## src/rtl/bitgen_pkg.sv

```systemverilog
// Shared types and helpers for the serial bit-pattern generator.
package bitgen_pkg;

  typedef enum logic [1:0] {
    S_IDLE = 2'd0,
    S_FILL = 2'd1,
    S_DONE = 2'd2
  } state_t;

  localparam int BITGEN_WIDTH_DEFAULT = 8;

  // Requested counts above the word width saturate to a full word.
  function automatic int unsigned clamp_count(input int unsigned count, input int unsigned width);
    return (count > width) ? width : count;
  endfunction

endpackage

```

## src/rtl/bitgen_shift_reg.sv

```systemverilog
// Pattern register: cleared on an accepted start, then one 1 shifted in per enabled cycle
// from bit 0 (i_dir=0) or from bit WIDTH-1 (i_dir=1).
module bitgen_shift_reg #(
  parameter int WIDTH = 8
) (
  input  logic             i_clk,
  input  logic             i_rst,
  input  logic             i_clr,
  input  logic             i_shift_en,
  input  logic             i_dir,
  output logic [WIDTH-1:0] o_q
);

  logic [WIDTH-1:0] r_q;

  always_ff @(posedge i_clk) begin
    if (i_rst) begin
      r_q <= '0;
    end else if (i_clr) begin
      r_q <= '0;
    end else if (i_shift_en) begin
      if (i_dir) r_q <= {1'b1, r_q[WIDTH-1:1]};
      else       r_q <= {r_q[WIDTH-2:0], 1'b1};
    end
  end

  assign o_q = r_q;

endmodule

```

## src/rtl/bit_pattern_generator.sv

```systemverilog
// Builds a WIDTH-bit word holding exactly min(count_in, WIDTH) contiguous ones, one per clock.
// Optional popcount self-check on the finished word: BITGEN_SELFCHECK_EN.
module bit_pattern_generator
  import bitgen_pkg::*;
#(
  parameter int WIDTH = BITGEN_WIDTH_DEFAULT,
  parameter int CNT_W = $clog2(WIDTH + 1)
) (
  input  logic             CLOCK_50,
  input  logic             Reset,
  input  logic             start,
  input  logic [CNT_W-1:0] count_in,
  input  logic             align,
  output logic [WIDTH-1:0] pattern,
  output logic             busy,
  output logic             done,
  output logic             err,
  output logic             chk_fail
);

  state_t           r_ps;
  state_t           w_ns;
  logic [CNT_W-1:0] r_remaining;
  logic             r_align_q;
  logic             r_err_q;
  logic             w_accept;
  logic             w_shift_en;
  logic [CNT_W-1:0] w_clamped;
  logic             w_over;

  assign w_accept   = (r_ps == S_IDLE) && start;
  assign w_shift_en = (r_ps == S_FILL) && (r_remaining != '0);
  assign w_clamped  = CNT_W'(clamp_count(32'(count_in), WIDTH));
  assign w_over     = (32'(count_in) > 32'(WIDTH));

  always_ff @(posedge CLOCK_50) begin
    if (Reset) r_ps <= S_IDLE;
    else       r_ps <= w_ns;
  end

  // S_DONE waits for start to drop so a held start cannot retrigger.
  always_comb begin
    w_ns = r_ps;
    case (r_ps)
      S_IDLE:  if (start) w_ns = S_FILL;
      S_FILL:  if (r_remaining == '0) w_ns = S_DONE;
      S_DONE:  if (!start) w_ns = S_IDLE;
      default: w_ns = S_IDLE;
    endcase
  end

  always_comb begin
    busy = 1'b0;
    done = 1'b0;
    err  = 1'b0;
    case (r_ps)
      S_FILL:  busy = 1'b1;
      S_DONE:  begin
        done = 1'b1;
        err  = r_err_q;
      end
      default: ;
    endcase
  end

  always_ff @(posedge CLOCK_50) begin
    if (Reset) begin
      r_remaining <= '0;
      r_align_q   <= 1'b0;
      r_err_q     <= 1'b0;
    end else if (w_accept) begin
      r_remaining <= w_clamped;
      r_align_q   <= align;
      r_err_q     <= w_over;
    end else if (w_shift_en) begin
      r_remaining <= r_remaining - CNT_W'(1);
    end
  end

  bitgen_shift_reg #(
    .WIDTH(WIDTH)
  ) u_shift (
    .i_clk      (CLOCK_50),
    .i_rst      (Reset),
    .i_clr      (w_accept),
    .i_shift_en (w_shift_en),
    .i_dir      (r_align_q),
    .o_q        (pattern)
  );

`ifdef BITGEN_SELFCHECK_EN
  logic [CNT_W-1:0] r_chk_n;
  logic [CNT_W-1:0] w_popcnt;
  logic             r_chk_fail;

  always_comb begin
    w_popcnt = '0;
    for (int i = 0; i < WIDTH; i++) begin
      w_popcnt = w_popcnt + CNT_W'(pattern[i]);
    end
  end

  always_ff @(posedge CLOCK_50) begin
    if (Reset) begin
      r_chk_n    <= '0;
      r_chk_fail <= 1'b0;
    end else if (w_accept) begin
      r_chk_n    <= w_clamped;
      r_chk_fail <= 1'b0;
    end else if ((r_ps == S_DONE) && (w_popcnt != r_chk_n)) begin
      r_chk_fail <= 1'b1;
    end
  end

  assign chk_fail = r_chk_fail;

`ifndef SYNTHESIS
  a_popcount: assert property (@(posedge CLOCK_50) disable iff (Reset)
    (r_ps == S_DONE) |-> (w_popcnt == r_chk_n));
`endif
`else
  assign chk_fail = 1'b0;
`endif

endmodule

```

## config.mk

```make
export PLATFORM = ihp-sg13g2
export DESIGN_NAME = bit_pattern_generator
export DESIGN_NICKNAME = d
export VERILOG_FILES = /design/src/rtl/bitgen_pkg.sv /design/src/rtl/bitgen_shift_reg.sv /design/src/rtl/bit_pattern_generator.sv
export SDC_FILE = /design/constraint.sdc
export NUM_CORES = 1
export LEC_CHECK = 0
export BUFFER_PORTS_ARGS = -buffer_cell sg13g2_buf_2
export CORE_AREA = 17 17 80 83
export DETAILED_ROUTE_END_ITERATION = 10
export DIE_AREA = 0 0 97 100
export PLACE_DENSITY = 0.71
export SLEW_MARGIN = 25
export SYNTH_ARGS = -nofsm -noshare
export SYNTH_HDL_FRONTEND = slang
export SYNTH_SLANG_ARGS = --single-unit
```

## constraint.sdc

```tcl
create_clock -name CLOCK_50 -period 0.8 [get_ports CLOCK_50]
set_input_delay 0 -clock CLOCK_50 [delete_from_list [all_inputs] [get_ports CLOCK_50]]
set_output_delay 0 -clock CLOCK_50 [all_outputs]
set_load 0.03 [all_outputs]
```

# Yosys cells after proc, flatten, opt, wreduce, memory -nomap -nowiden
# Index checks and enable logic that the tools add are counted.
dict set report totals {
  ff_bits 16
  inputBits 8
  output_inout_bits 12
  elab_cells 31
}
dict set report op_classes {
  add_sub_neg 1
  n_lt_le_gt_ge 1
  n_eq_ne 5
  muxes 11
  n_reduce_logical 8
}
# op count
set ops {}
lappend ops {{4-bit two-way mux} 3}
lappend ops {{8-bit two-way mux} 1}
lappend ops {{2-bit two-way mux} 3}
lappend ops {{2-bit case mux with 3 select lines} 1}
lappend ops {{4-bit greater-than comparator, second input constant} 1}
lappend ops {{4-bit zero test} 1}
lappend ops {{2-bit != test, second input constant} 2}
lappend ops {{4-bit nonzero test} 1}
lappend ops {{4-bit by 1-bit subtractor with 4-bit output, second input constant} 1}
lappend ops {{1-bit two-way mux} 3}
lappend ops {{3-bit AND reduction} 1}
lappend ops {{2-bit by 1-bit equality test with 1-bit output, second input constant} 1}
lappend ops {{2-bit equality test, second input constant} 1}
lappend ops {{1-bit logical AND} 2}
lappend ops {{2-bit zero test} 1}
lappend ops {{2-bit by 1-bit != test with 1-bit output, second input constant} 1}
lappend ops {{2-bit nonzero test} 1}
lappend ops {{2-bit OR reduction} 1}

# Longest topological paths before layout
# Gate-level depths: netlist (run 1).
dict set report logic_depth {
  depth_word 4
  depth_mapped 5
  mapped_depth_nobuf 5
}

# Modules after synthesis
# A second synthesis (run 1) with hierarchy kept.
dict set report hier_totals {
  cells_unflattened 101
  hier_area_um2 1665.6
}
# mod n_inst cells_each area_per_inst_um2 seq_area_each_um2
set modules_own_cells {}
lappend modules_own_cells {bit_pattern_generator 1 58 870.9 391.9}
lappend modules_own_cells {bitgen_shift_reg 1 43 794.7 391.9}

# Least setup slack after synthesis (run 1)
# Ideal clock, no wire load.
dict set report synth_path {
  path_kind {register to register}
  start {register r_ps[1]}
  end {register r_remaining[2]}
  setup_time_ns 0.122
  arrival_ns 0.752
  t_required_ns 0.678
  setup_slack_ns -0.074
  stages_incl_launch_ff 6
  n_path_buf 0
  period_less_slack_ns 0.874
  cell_sequence {dfrbpq_1 > nand2b_2 > inv_1 > nand3_1 > mux2_1 > a21oi_1}
}
dict set report synth_between {
  elab_chain_cells 3
  word_cells_on_any_way 6
  classes_between {eq/ne: 1; mux: 1; reduce/logical: 4}
}
# element line_no
set synth_rtl {}
lappend synth_rtl {{start, declared} bit_pattern_generator.sv:21} ;# state_t r_ps;
lappend synth_rtl {{start signal, assigned} bit_pattern_generator.sv:38} ;# else r_ps <= w_ns;
lappend synth_rtl {{2-bit by 1-bit equality test with 1-bit output or 2-bit zero test (tied branches)} {bit_pattern_generator.sv:32, bit_pattern_generator.sv:31}}
lappend synth_rtl {{1-bit logical AND, on equally long branches} {bit_pattern_generator.sv:32, bit_pattern_generator.sv:31}}
lappend synth_rtl {{2-bit nonzero test (no line) or 4-bit two-way mux (tied branches)} n/a}
lappend synth_rtl {{end signal, assigned} bit_pattern_generator.sv:72} ;# r_remaining <= w_clamped;
lappend synth_rtl {{end signal, assigned} bit_pattern_generator.sv:76} ;# r_remaining <= r_remaining - CNT_W'(1);
lappend synth_rtl {{end, declared} bit_pattern_generator.sv:23} ;# logic [CNT_W-1:0] r_remaining;
# Parallel ways exist; a longest one is shown, timed or not.
# A chain may end at the register's enable or synchronous reset.

# Worst setup path after layout (run 1)
dict set report layout_path {
  start {register r_ps[1]}
  end {register u_shift.r_q[0] (netlist: u_shift.o_q[0])}
}
dict set report layout_between {
  elab_chain_cells 3
  word_cells_on_any_way 5
  classes_between {eq/ne: 1; reduce/logical: 4}
}
# element line_no
set layout_rtl {}
lappend layout_rtl {{2-bit zero test} bit_pattern_generator.sv:31} ;# assign w_accept = (r_ps == S_IDLE) && start;
lappend layout_rtl {{1-bit logical AND} bit_pattern_generator.sv:31}
lappend layout_rtl {{2-bit OR reduction (no line)} n/a}
lappend layout_rtl {{end signal, assigned} bitgen_shift_reg.sv:22} ;# if (i_dir) r_q <= {1'b1, r_q[WIDTH-1:1]};
lappend layout_rtl {{end signal, assigned} bitgen_shift_reg.sv:23} ;# else r_q <= {r_q[WIDTH-2:0], 1'b1};
lappend layout_rtl {{end, declared} bitgen_shift_reg.sv:14} ;# logic [WIDTH-1:0] r_q;
# Parallel ways exist; a longest one is shown, timed or not.

==> results summary, run 1 <==
The kind of launch point of the worst setup path is a flip-flop. The arrival time of the worst setup path is about 930 ps. The worst setup path is captured at a flip-flop.

Routability-driven placement finished with a final weighted congestion of 0.490. For this run, the slowest stage of the critical path takes ~200 ps. The kind of path behind the tightest hold check is input pin to flip-flop.

The final reports fail on setup timing. Measured against its own limit, the worst slew margin works out to 0.950. The placed wire-length estimate after detailed placement is ~2.3 mm. The slew at the pin closest to its max-slew limit came out at ~130 ps. Relative to the synthesized area, the layout overhead comes to 40.5%. The instance count along the most critical hold path came out at 3. In the routed layout, each cell is associated on average with a via count of slightly above 5. The clock input transition at the sequential cells of the worst setup and hold paths came out at around 50 ps. The number of antenna violations at the first check in global routing is 0.

The overall fraction of global-route tracks in use is 0.0475. The row count is 16. The beginning of the worst hold path is start. The run finished, with violations left. The detailed-route via count is roughly 770.

The design area came out at 2310 um^2. The synthesized area per cell came out at roughly 18 um^2. The slowest cell on the critical path is sg13g2_dfrbpq_2. The post-route clock skew came out at 9.27 ps.

After floorplanning, the core was sized to cover 3770 um^2. The CTS tree is done. Counting every instance in the synthesized netlist gives 89.

The share of post-route cells with drive strength above 1 is 0.395. The internal portion of total power came out at 1490 uW. In the routed design, unresolved DRC markers number 0. The average wire per standard cell is about 20 um.

CTS built an H-tree with a depth of 2. The detail route stage leaves a number of antenna-violating nets equal to 0. The proportion of power drawn by combinational gates came out at 0.186. The number of top-level pins came out at 20. The synthesized design spends more area on one cell type than any other, namely sg13g2_dfrbpq_1. In this run, CTS created clock tree buffers numbering 5. The first routing iteration left 55 violations. The switching component of the power is about 360 uW.

The via count of the first global-routing pass is between 800 and 900. The most used flip-flop cell after synthesis is sg13g2_dfrbpq_1. The die area is around 9700 um^2. The post-synthesis sequential element count came out at 16.

After synthesis, the netlist uses 30 different library cells. The longest clock path from root to sink contains 2 buffers. Sorting the synthesized cells by how often they occur yields 16 x sg13g2_dfrbpq_1, 10 x sg13g2_and2_1, 8 x sg13g2_mux2_1. The share of the yosys chip area belonging to registers came out at 0.477. Measured along the y axis, the die boundary spans about 100 um. The endpoint of the worst hold path is r_ps[1]. The number of max-slew violations in the final report came out at 0. The first global-routing pass estimated between 4 and 5 mm of wire. The root buffer cell is sg13g2_buf_2. For flop-to-flop paths, the worst setup slack is -50 ps. After layout, the minimum clock period comes to between 800 and 900 ps. The final global-route overflow total came out at 0.

The post-place instance area came out at roughly 2000 um^2. The initial utilization of the core area, before any placement, comes to 0.436. The post-route worst setup slack came out at -47.7 ps. The worst setup path is of the flip-flop to flip-flop kind.

The repair_antennas step left the layout with diodes totalling 0. Sorting the synthesized cells by area gives the leading types as sg13g2_dfrbpq_1 48%, sg13g2_mux2_1 8.8%, sg13g2_mux2_2 8.5%. The count of input and output buffers came out at 18. The launch point of the critical path is r_ps[1]. The first detailed-routing pass took 4 iterations. For this run, the top clock speed supported by timing is ~1.2 GHz.

The clock sink total came out at 16. The die is just under 100 um wide. Dividing the final minimum period by the clock period gives 1.06. The pre-CTS setup slack came out at -50.6 ps. The power per standard cell area came out at between 800 and 900 nW/um^2. Setup violations remaining at the end of the flow were counted as 16. The signal on the critical path passes through nand2b_2, a21oi_2, buf_2, mux2_2, and2_1. After filler insertion, the fill cell instance count of the layout stands at slightly below 200. The startpoint identified for the worst register-to-register timing path is r_ps[1].

The number of max-fanout violations in the final report came to 0. Max-cap violations in this run came to 0. The critical path required time came out at ~880 ps. The clock latency at the later pin of the worst-skew pair came out at approximately 190 ps. Setup repair after global routing could not meet its margin everywhere. The top-area cell type share of the netlist area came out at 0.477.

In this run the critical register-to-register path is captured at u_shift.o_q[0]. The leakage dissipation is about 0.11 uW. Across the placement rows, the number of tap cells is 0. Among all cell types in the netlist, the one instantiated most often is sg13g2_dfrbpq_1. The maximum fanout along the worst path came out at 4. The worst-case IR drop observed on VDD is slightly below 5000 uV. For this run, the number of Yosys warnings is 1.

The length in cells of the worst reg-to-reg path is 5. The largest net degree at the start of global routing is 9. The number of hold violations in the final report came out at 0. The part of the total power dissipated in sequential elements came out at 0.626. The cell area that synthesis handed to floorplanning was about 1600 um^2. In the final design database the tool counted ~160 nets. The net switching fraction of the power is 0.195. The total wire length after detailed routing is approximately 3.0 mm. The share of total power dissipated in the clock network is 0.188.
how the worst max path moves through the flow:
stage	end	slack [ps]
after CTS	u_shift.o_q[0]	-40
after floorplan	u_shift.o_q[6]	-40
after global placement	u_shift.o_q[0]	-20
after detailed placement	r_remaining[1]	-50
after global routing	err	-100
final	u_shift.o_q[0]	-50
layout make-up:
cell class	count	area (um^2)	area share
repair buffers	44	510	0.221
tie cells	17	123	0.0534
clock buffers	8	67.1	0.0291
inverters	2	18.1	0.00786
flip-flops and latches	16	789	0.342
multi-input cells	65	802	0.347
cells by family (layout without fill, tap and decap cells):
family	Yosys count	count (layout)	synth area share
AO/OA/AOI/OAI	12	12	0.0772
buffers and inverters	6	54	0.0442
flip-flops	16	16	0.477
multiplexers	15	15	0.173
other	2	17	0.00883
AND/OR/NAND/NOR	38	38	0.220
cells in the final DEF, fill, tap and decap left out, types with 2 or more instances in the layout:
cell type / count
sg13g2_mux2_1: 8
sg13g2_dfrbpq_1: 13
sg13g2_nand2b_1: 4
sg13g2_a22oi_1: 2
sg13g2_a21oi_1: 3
sg13g2_nor2_2: 3
sg13g2_buf_8: 6
sg13g2_a21oi_2: 4
sg13g2_dlygate4sd3_1: 5
sg13g2_nand2_1: 2
sg13g2_nor2_1: 5
sg13g2_nand3_1: 3
sg13g2_and2_1: 9
sg13g2_buf_1: 13
sg13g2_tiehi: 16
sg13g2_dfrbpq_2: 3
sg13g2_mux2_2: 7
sg13g2_nand2_2: 2
sg13g2_buf_2: 27
worst max-delay path: cells and delay by family (launching register included):
kind | cells | cell delay, ps
flip-flops | 1 | 200
AND/OR/NAND/NOR | 2 | 190
multiplexers | 1 | 180
buffers and inverters | 1 | 110
AO/OA/AOI/OAI | 1 | 70
state kept, by name, indices dropped and copies added (netlist names):
name         cells
r_align_q        1
r_err_q          1
r_ps             2
r_remaining      4
u_shift.o_q      8
routing by layer:
layer	GRT usage	vias up	routed length, um
Metal1	-	425	-
Metal4	0	0	108
Metal5	0	-	0
Metal3	0.0718	19	1240
Metal2	0.126	323	1690
power groups by stage:
| stage | Sequential (uW) | Combinational [uW] | Clock [uW] |
|---|---|---|---|
| 2_1_floorplan | 1170 | 182 | 0 |
| 3_3_place_gp | 1170 | 260 | 0 |
| 3_5_place_dp | 1170 | 264 | 0 |
| 4_1_cts | 1160 | 309 | 359 |
| 5_1_grt | 1160 | 372 | 388 |
| 6_report | 1160 | 343 | 348 |
stage by stage:
stage	power (uW)	utilization	hold slack, ps	TNS, ps	instances
5_1_grt	1920	0.612	47.8	-1320	152
6_report	1850	0.612	38.3	-448	152
3_3_place_gp	1430	0.527	174	-74.6	134
3_5_place_dp	1430	0.527	178	-333	134
2_1_floorplan	1350	-	102	-268	104
4_1_cts	1820	0.591	33.7	-360	150
repair_timing:
action,4_1_cts,5_1_grt
hold buffers,5,0
endpoints found under the hold margin,4,0
setup buffers,3,2
endpoints found under the setup margin,16,18
resized for setup,16,9
pin swaps,7,4
(Power assumes the default switching activity.)
==> run 2, diff against run 1 <==
--- a/config.mk
+++ b/config.mk
@@ -5,11 +5,11 @@
 export SDC_FILE = /design/constraint.sdc
 export NUM_CORES = 1
 export LEC_CHECK = 0
-export BUFFER_PORTS_ARGS = -buffer_cell sg13g2_buf_2
 export CORE_AREA = 17 17 80 83
 export DETAILED_ROUTE_END_ITERATION = 10
 export DIE_AREA = 0 0 97 100
-export PLACE_DENSITY = 0.71
+export DONT_BUFFER_PORTS = 1
+export PLACE_DENSITY = 0.64
 export SLEW_MARGIN = 25
 export SYNTH_ARGS = -nofsm -noshare
 export SYNTH_HDL_FRONTEND = slang
==> run 2 against run 1 <==
Effect of this change:
- the flow still finishes with violations (setup timing)
- non-clock buffer count fell by 4
- worst setup slack barely moved
- core utilization down 2.7 points
- clock-buffer cell count did not move
- total power fell by 0.73%
- maximum frequency is essentially flat
- global-route usage rose by 0.12 points
- routed wire length is 4.3% higher
- worst hold slack worse by 6.5 ps
- combinational power decreased by 4%
==> results summary, run 2 (synthesized netlist as in run 1, its figures left out) <==
The overall fraction of global-route tracks in use came out at 0.0487. The congestion estimate from routability-driven global placement came to between 0.5 and 0.6. The kind of cell adding the most delay to the critical path is flip-flops. The number of H-tree levels is 2. The slew at the pin closest to its max-slew limit is roughly 220 ps. The die width is 97 um.

The via count of the first global-routing pass came out at about 750. On the final layout, the worst hold slack is ~32 ps. The number of hold violations in the final report came out at 0. The number of DRC violations after detailed-routing iteration 0 is 63. The post-route antenna net violation count is 0.

Row generation in the floorplan step produced 16 rows. The number of max-fanout violations in the final report came out at 0. The library cell used most frequently in the layout, excluding fill and tap cells, is sg13g2_buf_1.

TritonCTS built the clock tree. The worst-case clock buffer depth came out at 2. Before CTS, the worst setup slack after placement is -62.8 ps. Clock skew on the completed layout was measured at approximately 5.4 ps.

Setup repair after global routing could not meet its margin everywhere. In this run the standard cell core region covers 3770 um^2. The type of element capturing the critical path is a flip-flop. The startpoint identified for the worst hold timing path is count_in[3]. STA classifies the critical path startpoint as a flip-flop. The proportion of power drawn by combinational gates is 0.180.

Once placement completed, the tool counted placed cells totaling 125. The portion of the clock cycle consumed by the worst path in the final layout is 1.06. The reg2reg setup slack came out at -50 ps. The clock drives 16 sinks. The number of antenna violations at the first check in global routing is 0. The number of nets at the end of the flow is 155.

The final route contains 746 vias. The flow ran to the end, but the final reports show violations. The worst setup path is of the flip-flop to flip-flop kind. The number of max-slew violations in the final report is 0. The die area is between 9000 and 10,000 um^2. In this run the critical register-to-register path is launched from r_ps[1]. Of the total power, the share spent switching nets is 0.197. The clock network fraction of design power is 0.191.

Traced cell by cell, the critical path runs through nand2b_2, a21oi_2, buf_2, mux2_2, and2_1. The worst supply voltage drop on vdd is ~6200 uV. The total negative setup slack came out at -500 ps.

Global routing finished with a remaining overflow of 0. The minimum clock period after layout is 848 ps. The number of diodes came out at 0. The average wire per standard cell is approximately 21 um. The worst hold path terminates at r_remaining[2]. The critical path required time is just under 900 ps. The total wire length after detailed routing is between 3 and 4 mm.

The number of vias per cell is 5.04. In the final layout, the share of cells above drive strength 1 is 0.284. The number of top-level pins came out at 20.

Clock tree synthesis selected as its root buffer the cell sg13g2_buf_2. Port buffering added 0 buffers. The length in cells of the worst reg-to-reg path came out at 5.

The number of flip-flops in the largest register is 8. The largest net degree at the start of global routing is 11. The residual DRC count is 0. The slowest cell on the critical path is sg13g2_dfrbpq_2. The total clock buffers created by CTS came out at 5.

Along the worst path, the maximum fanout reaches 4. The number of max-cap violations is 0. The clock input transition at the sequential cells of the worst setup and hold paths is 50 ps. The buffers plus inverters on the worst setup path came out at 1. The checks that failed: setup timing.

The part of the total power dissipated in sequential elements came out at 0.628. The number of non-filler instances in the completed layout is between 100 and 150. Headroom to the max-slew limit came out at 0.913. In this run the power density over the cells is around 830 nW/um^2. The flow inserted 0 tap cells. The die extent in y came out at roughly 100 um. The leakage dissipation came out at 0.110 uW. The internal portion of total power is 1470 uW. Along the worst hold path, the cell count comes to 3. The wire length of the first global-routing pass came out at 4.80 mm.

For this run, the share of the core covered by cells in the final layout is 0.585. The area growth from synthesis to layout came out at 34.2%. The arrival time of the worst setup path came out at just over 900 ps.

The delay of the slowest cell on the worst path is between 150 and 200 ps. The number of iterations in the first detailed-routing pass came out at 4. The post-route worst setup slack came out at -47.9 ps. The library cells used most frequently in the layout, excluding fill and tap cells, are 27 x sg13g2_buf_1, 16 x sg13g2_tiehi, 14 x sg13g2_dfrbpq_1.

The clock latency at the later pin of the worst-skew pair is about 190 ps. For this configuration, the core starts out at a cell density of 0.436. Derived from the worst setup path, the maximum achievable clock frequency is 1.18 GHz. Setup violations remaining at the end of the flow were counted as 14. In this run the critical register-to-register path is captured at u_shift.o_q[0]. The worst hold path belongs to the class input pin to flip-flop.

In this run the power spent charging and discharging nets is around 360 uW. The placed wire-length estimate after detailed placement is 2.26 mm.
run 2: cell type report:
type	instances	area [um^2]
Clock buffer	8	67.1
Inverter	2	18.1
Timing Repair Buffer	40	403
Multi-Input combinational cell	65	807
Fill cell	209	1570
Tie cell	17	123
Sequential cell	16	787
run 2: repair_timing:
action                                  4_1_cts  5_1_grt
resized for setup                             9       11
hold buffers                                  6        0
endpoints found under the setup margin       16       19
setup buffers                                 5        3
hold endpoints to repair                     16        0
pin swaps                                    10        4
run 2: tightest hold or removal path, stage by stage:
cell and delay, ps:
sg13g2_nand2b_1 50, sg13g2_a21o_1 110, sg13g2_a21oi_2 30
run 2: power by group through the flow:
stage          Clock [uW]  Sequential, uW  Combinational [uW]
6_report              351            1150                 330
4_1_cts               361            1150                 298
5_1_grt               402            1150                 357
3_3_place_gp            0            1170                 239
3_5_place_dp            0            1170                 244
2_1_floorplan           0            1170                 182
run 2: layer usage:
metal	GRT usage	wire (um)
Metal2	0.140	1820
Metal3	0.0649	1230
Metal4	0.00213	120
Metal5	0	0
run 2: metrics by stage:
step,power [uW],cell area (um^2)
2_1_floorplan,1350,1760
3_3_place_gp,1410,1890
3_5_place_dp,1410,1890
4_1_cts,1810,2130
5_1_grt,1910,2210
6_report,1830,2210
run 2: how the worst max path moves through the flow:
| stage | start | end | slack [ps] | depth (start not counted) |
|---|---|---|---|---|
| 2_1_floorplan | r_ps[1] | u_shift.o_q[6] | -40 | 5 |
| 3_5_place_dp | r_ps[1] | r_remaining[0] | -60 | 5 |
| 4_1_cts | r_ps[1] | r_remaining[0] | -60 | 5 |
| 5_1_grt | r_ps[1] | err | -110 | 4 |
| 3_3_place_gp | r_ps[1] | u_shift.o_q[0] | -30 | 5 |
| 6_report | r_ps[1] | u_shift.o_q[0] | -50 | 5 |
==> run 3, diff against run 2 <==
--- a/config.mk
+++ b/config.mk
@@ -9,8 +9,9 @@
 export DETAILED_ROUTE_END_ITERATION = 10
 export DIE_AREA = 0 0 97 100
 export DONT_BUFFER_PORTS = 1
-export PLACE_DENSITY = 0.64
+export PLACE_DENSITY = 0.65
 export SLEW_MARGIN = 25
 export SYNTH_ARGS = -nofsm -noshare
 export SYNTH_HDL_FRONTEND = slang
+export SYNTH_HIERARCHICAL = 1
 export SYNTH_SLANG_ARGS = --single-unit
==> run 3 against run 2 <==
Effect of this change:
- the flow finishes with violations (hold timing, setup timing)
- register-to-register slack improved by 20 ps
- maximum frequency rose by 2.8%
- cell count rose by 5.4%
- total power fell by 0.81%
- largest power group unchanged
- core utilization fell by 3.4 points
- clock-buffer cell count did not move
==> results summary, run 3 <==
The final global-route overflow total came out at 0. The post-place instance area is about 1900 um^2. The number of max-fanout violations in the final report is 0. The row count is 16. Of the total synthesized cell area, the portion taken by XOR and XNOR cells is 0. The total clock buffers created by CTS came out at 5.

The count of hold-fix buffers inserted at cts is 1. The design area is between 2000 and 2500 um^2. The clock network fraction of design power is 0.194.

The total wire length after detailed routing is around 2.9 mm. The number of hold violations in the final report is 16. The starting density of the core is 0.441.

The switching component of the power came out at roughly 380 uW. The critical path goes through nor2b_2, nand2b_2, inv_8, buf_2, buf_8, nor2_1, a21o_1. The clock latency at the later pin of the worst-skew pair came out at 190 ps.

The library cell used most frequently in the layout, excluding fill and tap cells, is sg13g2_buf_1. The dominant combinational cell family by area after synthesis is compound AO/OA/AOI/OAI gates. The arrival time of the worst setup path is between 900 and 1000 ps. The largest area contributor in the synthesized netlist is sg13g2_dfrbpq_1.

The net switching fraction of the power came out at 0.207. The number of non-filler instances in the completed layout came out at approximately 160. After the first detailed-routing iteration, the DRC count stood at 38.

After detailed routing, the number of remaining DRC violations is 0. The worst pin sits at a relative slew slack of 0.933. The register with the most flip-flops in the layout has 8 of them.

The number of H-tree levels came out at 2. From left edge to right edge, the die measures roughly 97 um. The overall fraction of global-route tracks in use is 0.0470.

The launch point of the critical path is r_ps[0]. The portion of netlist area occupied by mux cells is 0.0109. The count of input and output buffers came out at 0. The first TritonRoute pass finished after 4 iterations. The proportion of power drawn by combinational gates came out at 0.164. IR analysis of the VDD net gives a maximum drop of slightly above 4000 uV. The number of top-level pins came out at 20. The path class of the tightest hold or removal check is input pin to flip-flop.

The clock arrives with ~8 ps of skew. The number of vias per cell came out at about 5.2. The die area came out at about 9700 um^2. The pre-CTS setup slack is -13.3 ps. The critical path required time is between 800 and 900 ps. The buffers plus inverters on the worst setup path is 3. Across the run, the number of max-cap violations was 0. The wire length of the first global-routing pass came out at between 4 and 5 mm. The run finished, with violations left. The well-tap cell count came out at 0. The fill cell instance count of the final layout came out at 213.

The kind of cell adding the most delay to the critical path is flip-flops. Sorting the synthesized cells by area gives the leading types as sg13g2_dfrbpq_1 47%, sg13g2_o21ai_1 8.7%, sg13g2_a21oi_1 8.2%. The share of the Yosys chip area taken by registers is 0.471. The placed wire-length estimate after detailed placement is 2.12 mm. The startpoint identified for the worst hold timing path is Reset. Synthesis instantiated 28 different standard cells from the library.

At the pin with the least slew margin, the transition time is about 170 ps. The routed layout has 810 vias. The largest single stage delay on the critical path is 210 ps.

The slowest cell on the critical path is sg13g2_dfrbpq_2. For this design the ratio of total power to cell area is approximately 880 nW/um^2. In this run the critical register-to-register path is launched from r_ps[0].

The final worst hold slack came out at -149 ps. The top cell types in the final layout, fill and taps aside, are 30 x sg13g2_buf_1, 16 x sg13g2_o21ai_1, 16 x sg13g2_tiehi. The final reports fail on hold timing, setup timing. Dividing the synthesized area by the synthesized cell count gives ~16 um^2. The post-synthesis share of cell area spent on and, or, nand and nor gates came out at 0.205.

The maximum fanout along the worst path is 4. The last weighted congestion value of the routability-driven placer is around 0.45. The number of max-slew violations in the final report is 0. The internal portion of total power is approximately 1400 uW. The warning count from the yosys run came out at 4. The number of antenna violations at the first check in global routing is 0. The average wire per standard cell came out at about 18 um. The analysis attributes to cell leakage a power of approximately 0.12 uW. The post-synthesis sequential element count came out at 16. Relative to the synthesized area, the layout overhead comes to 24.8%. In the synthesized netlist, the cells that appear most often are 16 x sg13g2_dfrbpq_1, 16 x sg13g2_o21ai_1, 15 x sg13g2_a21oi_1. In the final layout, the share of cells above drive strength 1 is 0.192. Setup repair after global routing could not meet its margin everywhere. The CTS tree is done. The die extent in y is around 100 um. The post-route worst setup slack came out at -24.4 ps. The tree is rooted in a sg13g2_buf_2.

The power after layout is about 1800 uW. The number of nets at the end of the flow came out at 163. The critical path in this run is classified as flip-flop to flip-flop. Setup violations remaining at the end of the flow were counted as 6. The achievable clock frequency is about 1.2 GHz.

The top-area cell type share of the netlist area came out at 0.471. The total negative setup slack is -57.7 ps. The via count of the first global-routing pass is between 700 and 800.

The portion of the clock cycle consumed by the worst path in the final layout is 1.03. The type of element capturing the critical path is a flip-flop. The clock input transition at the sequential cells of the worst setup and hold paths is 60 ps.

The post-route antenna net violation count came out at 0. The part of the total power dissipated in sequential elements came out at 0.643. The area of the core is 3770 um^2. The dominant synthesized flop cell is sg13g2_dfrbpq_1. The minimum clock period after layout came out at ~820 ps.

The kind of launch point of the worst setup path is a flip-flop. The worst-case clock buffer depth came out at 2. The synthesized-area fraction occupied by ao, oa, aoi and oai cells came out at 0.207. The number of instances in the placed design came out at about 140. Entering global routing, the biggest net connects 11 pins.

The cell area after synthesis is 1670 um^2. The clock sink total is 16. The gate count of the mapped netlist is roughly 100. The repair_antennas step left the layout with diodes totalling 0.
run 3: changes by cell type after synthesis, moves of 3 or more:
cell / previous run / this run
sg13g2_mux2_2: 7 / 0
sg13g2_nor2_1: 5 / 9
sg13g2_nand2b_1: 4 / 7
sg13g2_mux2_1: 8 / 1
sg13g2_and2_1: 10 / 1
sg13g2_a21oi_1: 6 / 15
sg13g2_o21ai_1: 1 / 16
run 3: what timing repair did:
action                                  CTS  global route
pin swaps                                 5             4
endpoints found under the hold margin    16            16
setup buffers                             3             6
endpoints found under the setup margin   13            18
gates resized for setup                   5             5
run 3: stage by stage:
| step | utilization | hold WS (ps) |
|---|---|---|
| floorplan | - | 49.9 |
| global placement | 0.504 | 54.8 |
| detailed placement | 0.504 | 55.5 |
| CTS | 0.535 | -157 |
| global route | 0.551 | -178 |
| finish | 0.551 | -149 |
run 3: worst paths after layout:
kind / end / slack (ps) / cells past startpoint
min: r_remaining[1] / -150 / 1
min reg2reg: r_err_q / 300 / 2
max reg2reg: r_remaining[2] / -20 / 7
max: r_remaining[2] / -20 / 7
run 3: cell type report:
cell class | instances | area, um^2 | share of cell area
Tie cell | 17 | 123 | 0.0593
Sequential cell | 16 | 789 | 0.380
Inverter | 4 | 36.3 | 0.0175
Multi-Input combinational cell | 74 | 740 | 0.356
Timing Repair Buffer | 37 | 323 | 0.155
Clock buffer | 8 | 67.1 | 0.0323
run 3: cell families after synthesis:
family          after synthesis
flops                        16
other cells                   3
simple gates                 37
mux                           1
buf+inv                       8
compound gates               36
run 3: power by group through the flow:
stage               sequential (uW)  combinational [uW]  clock [uW]
finish                         1170                 298         352
global route                   1170                 329         405
CTS                            1170                 277         368
detailed placement             1180                 263           0
global placement               1180                 261           0
floorplan                      1200                 192           0
run 3: routing by layer:
layer / track usage / wire length (um)
Metal3: 0.0657 / 1190
Metal5: 0 / 0
Metal2: 0.133 / 1610
Metal4: 0 / 62
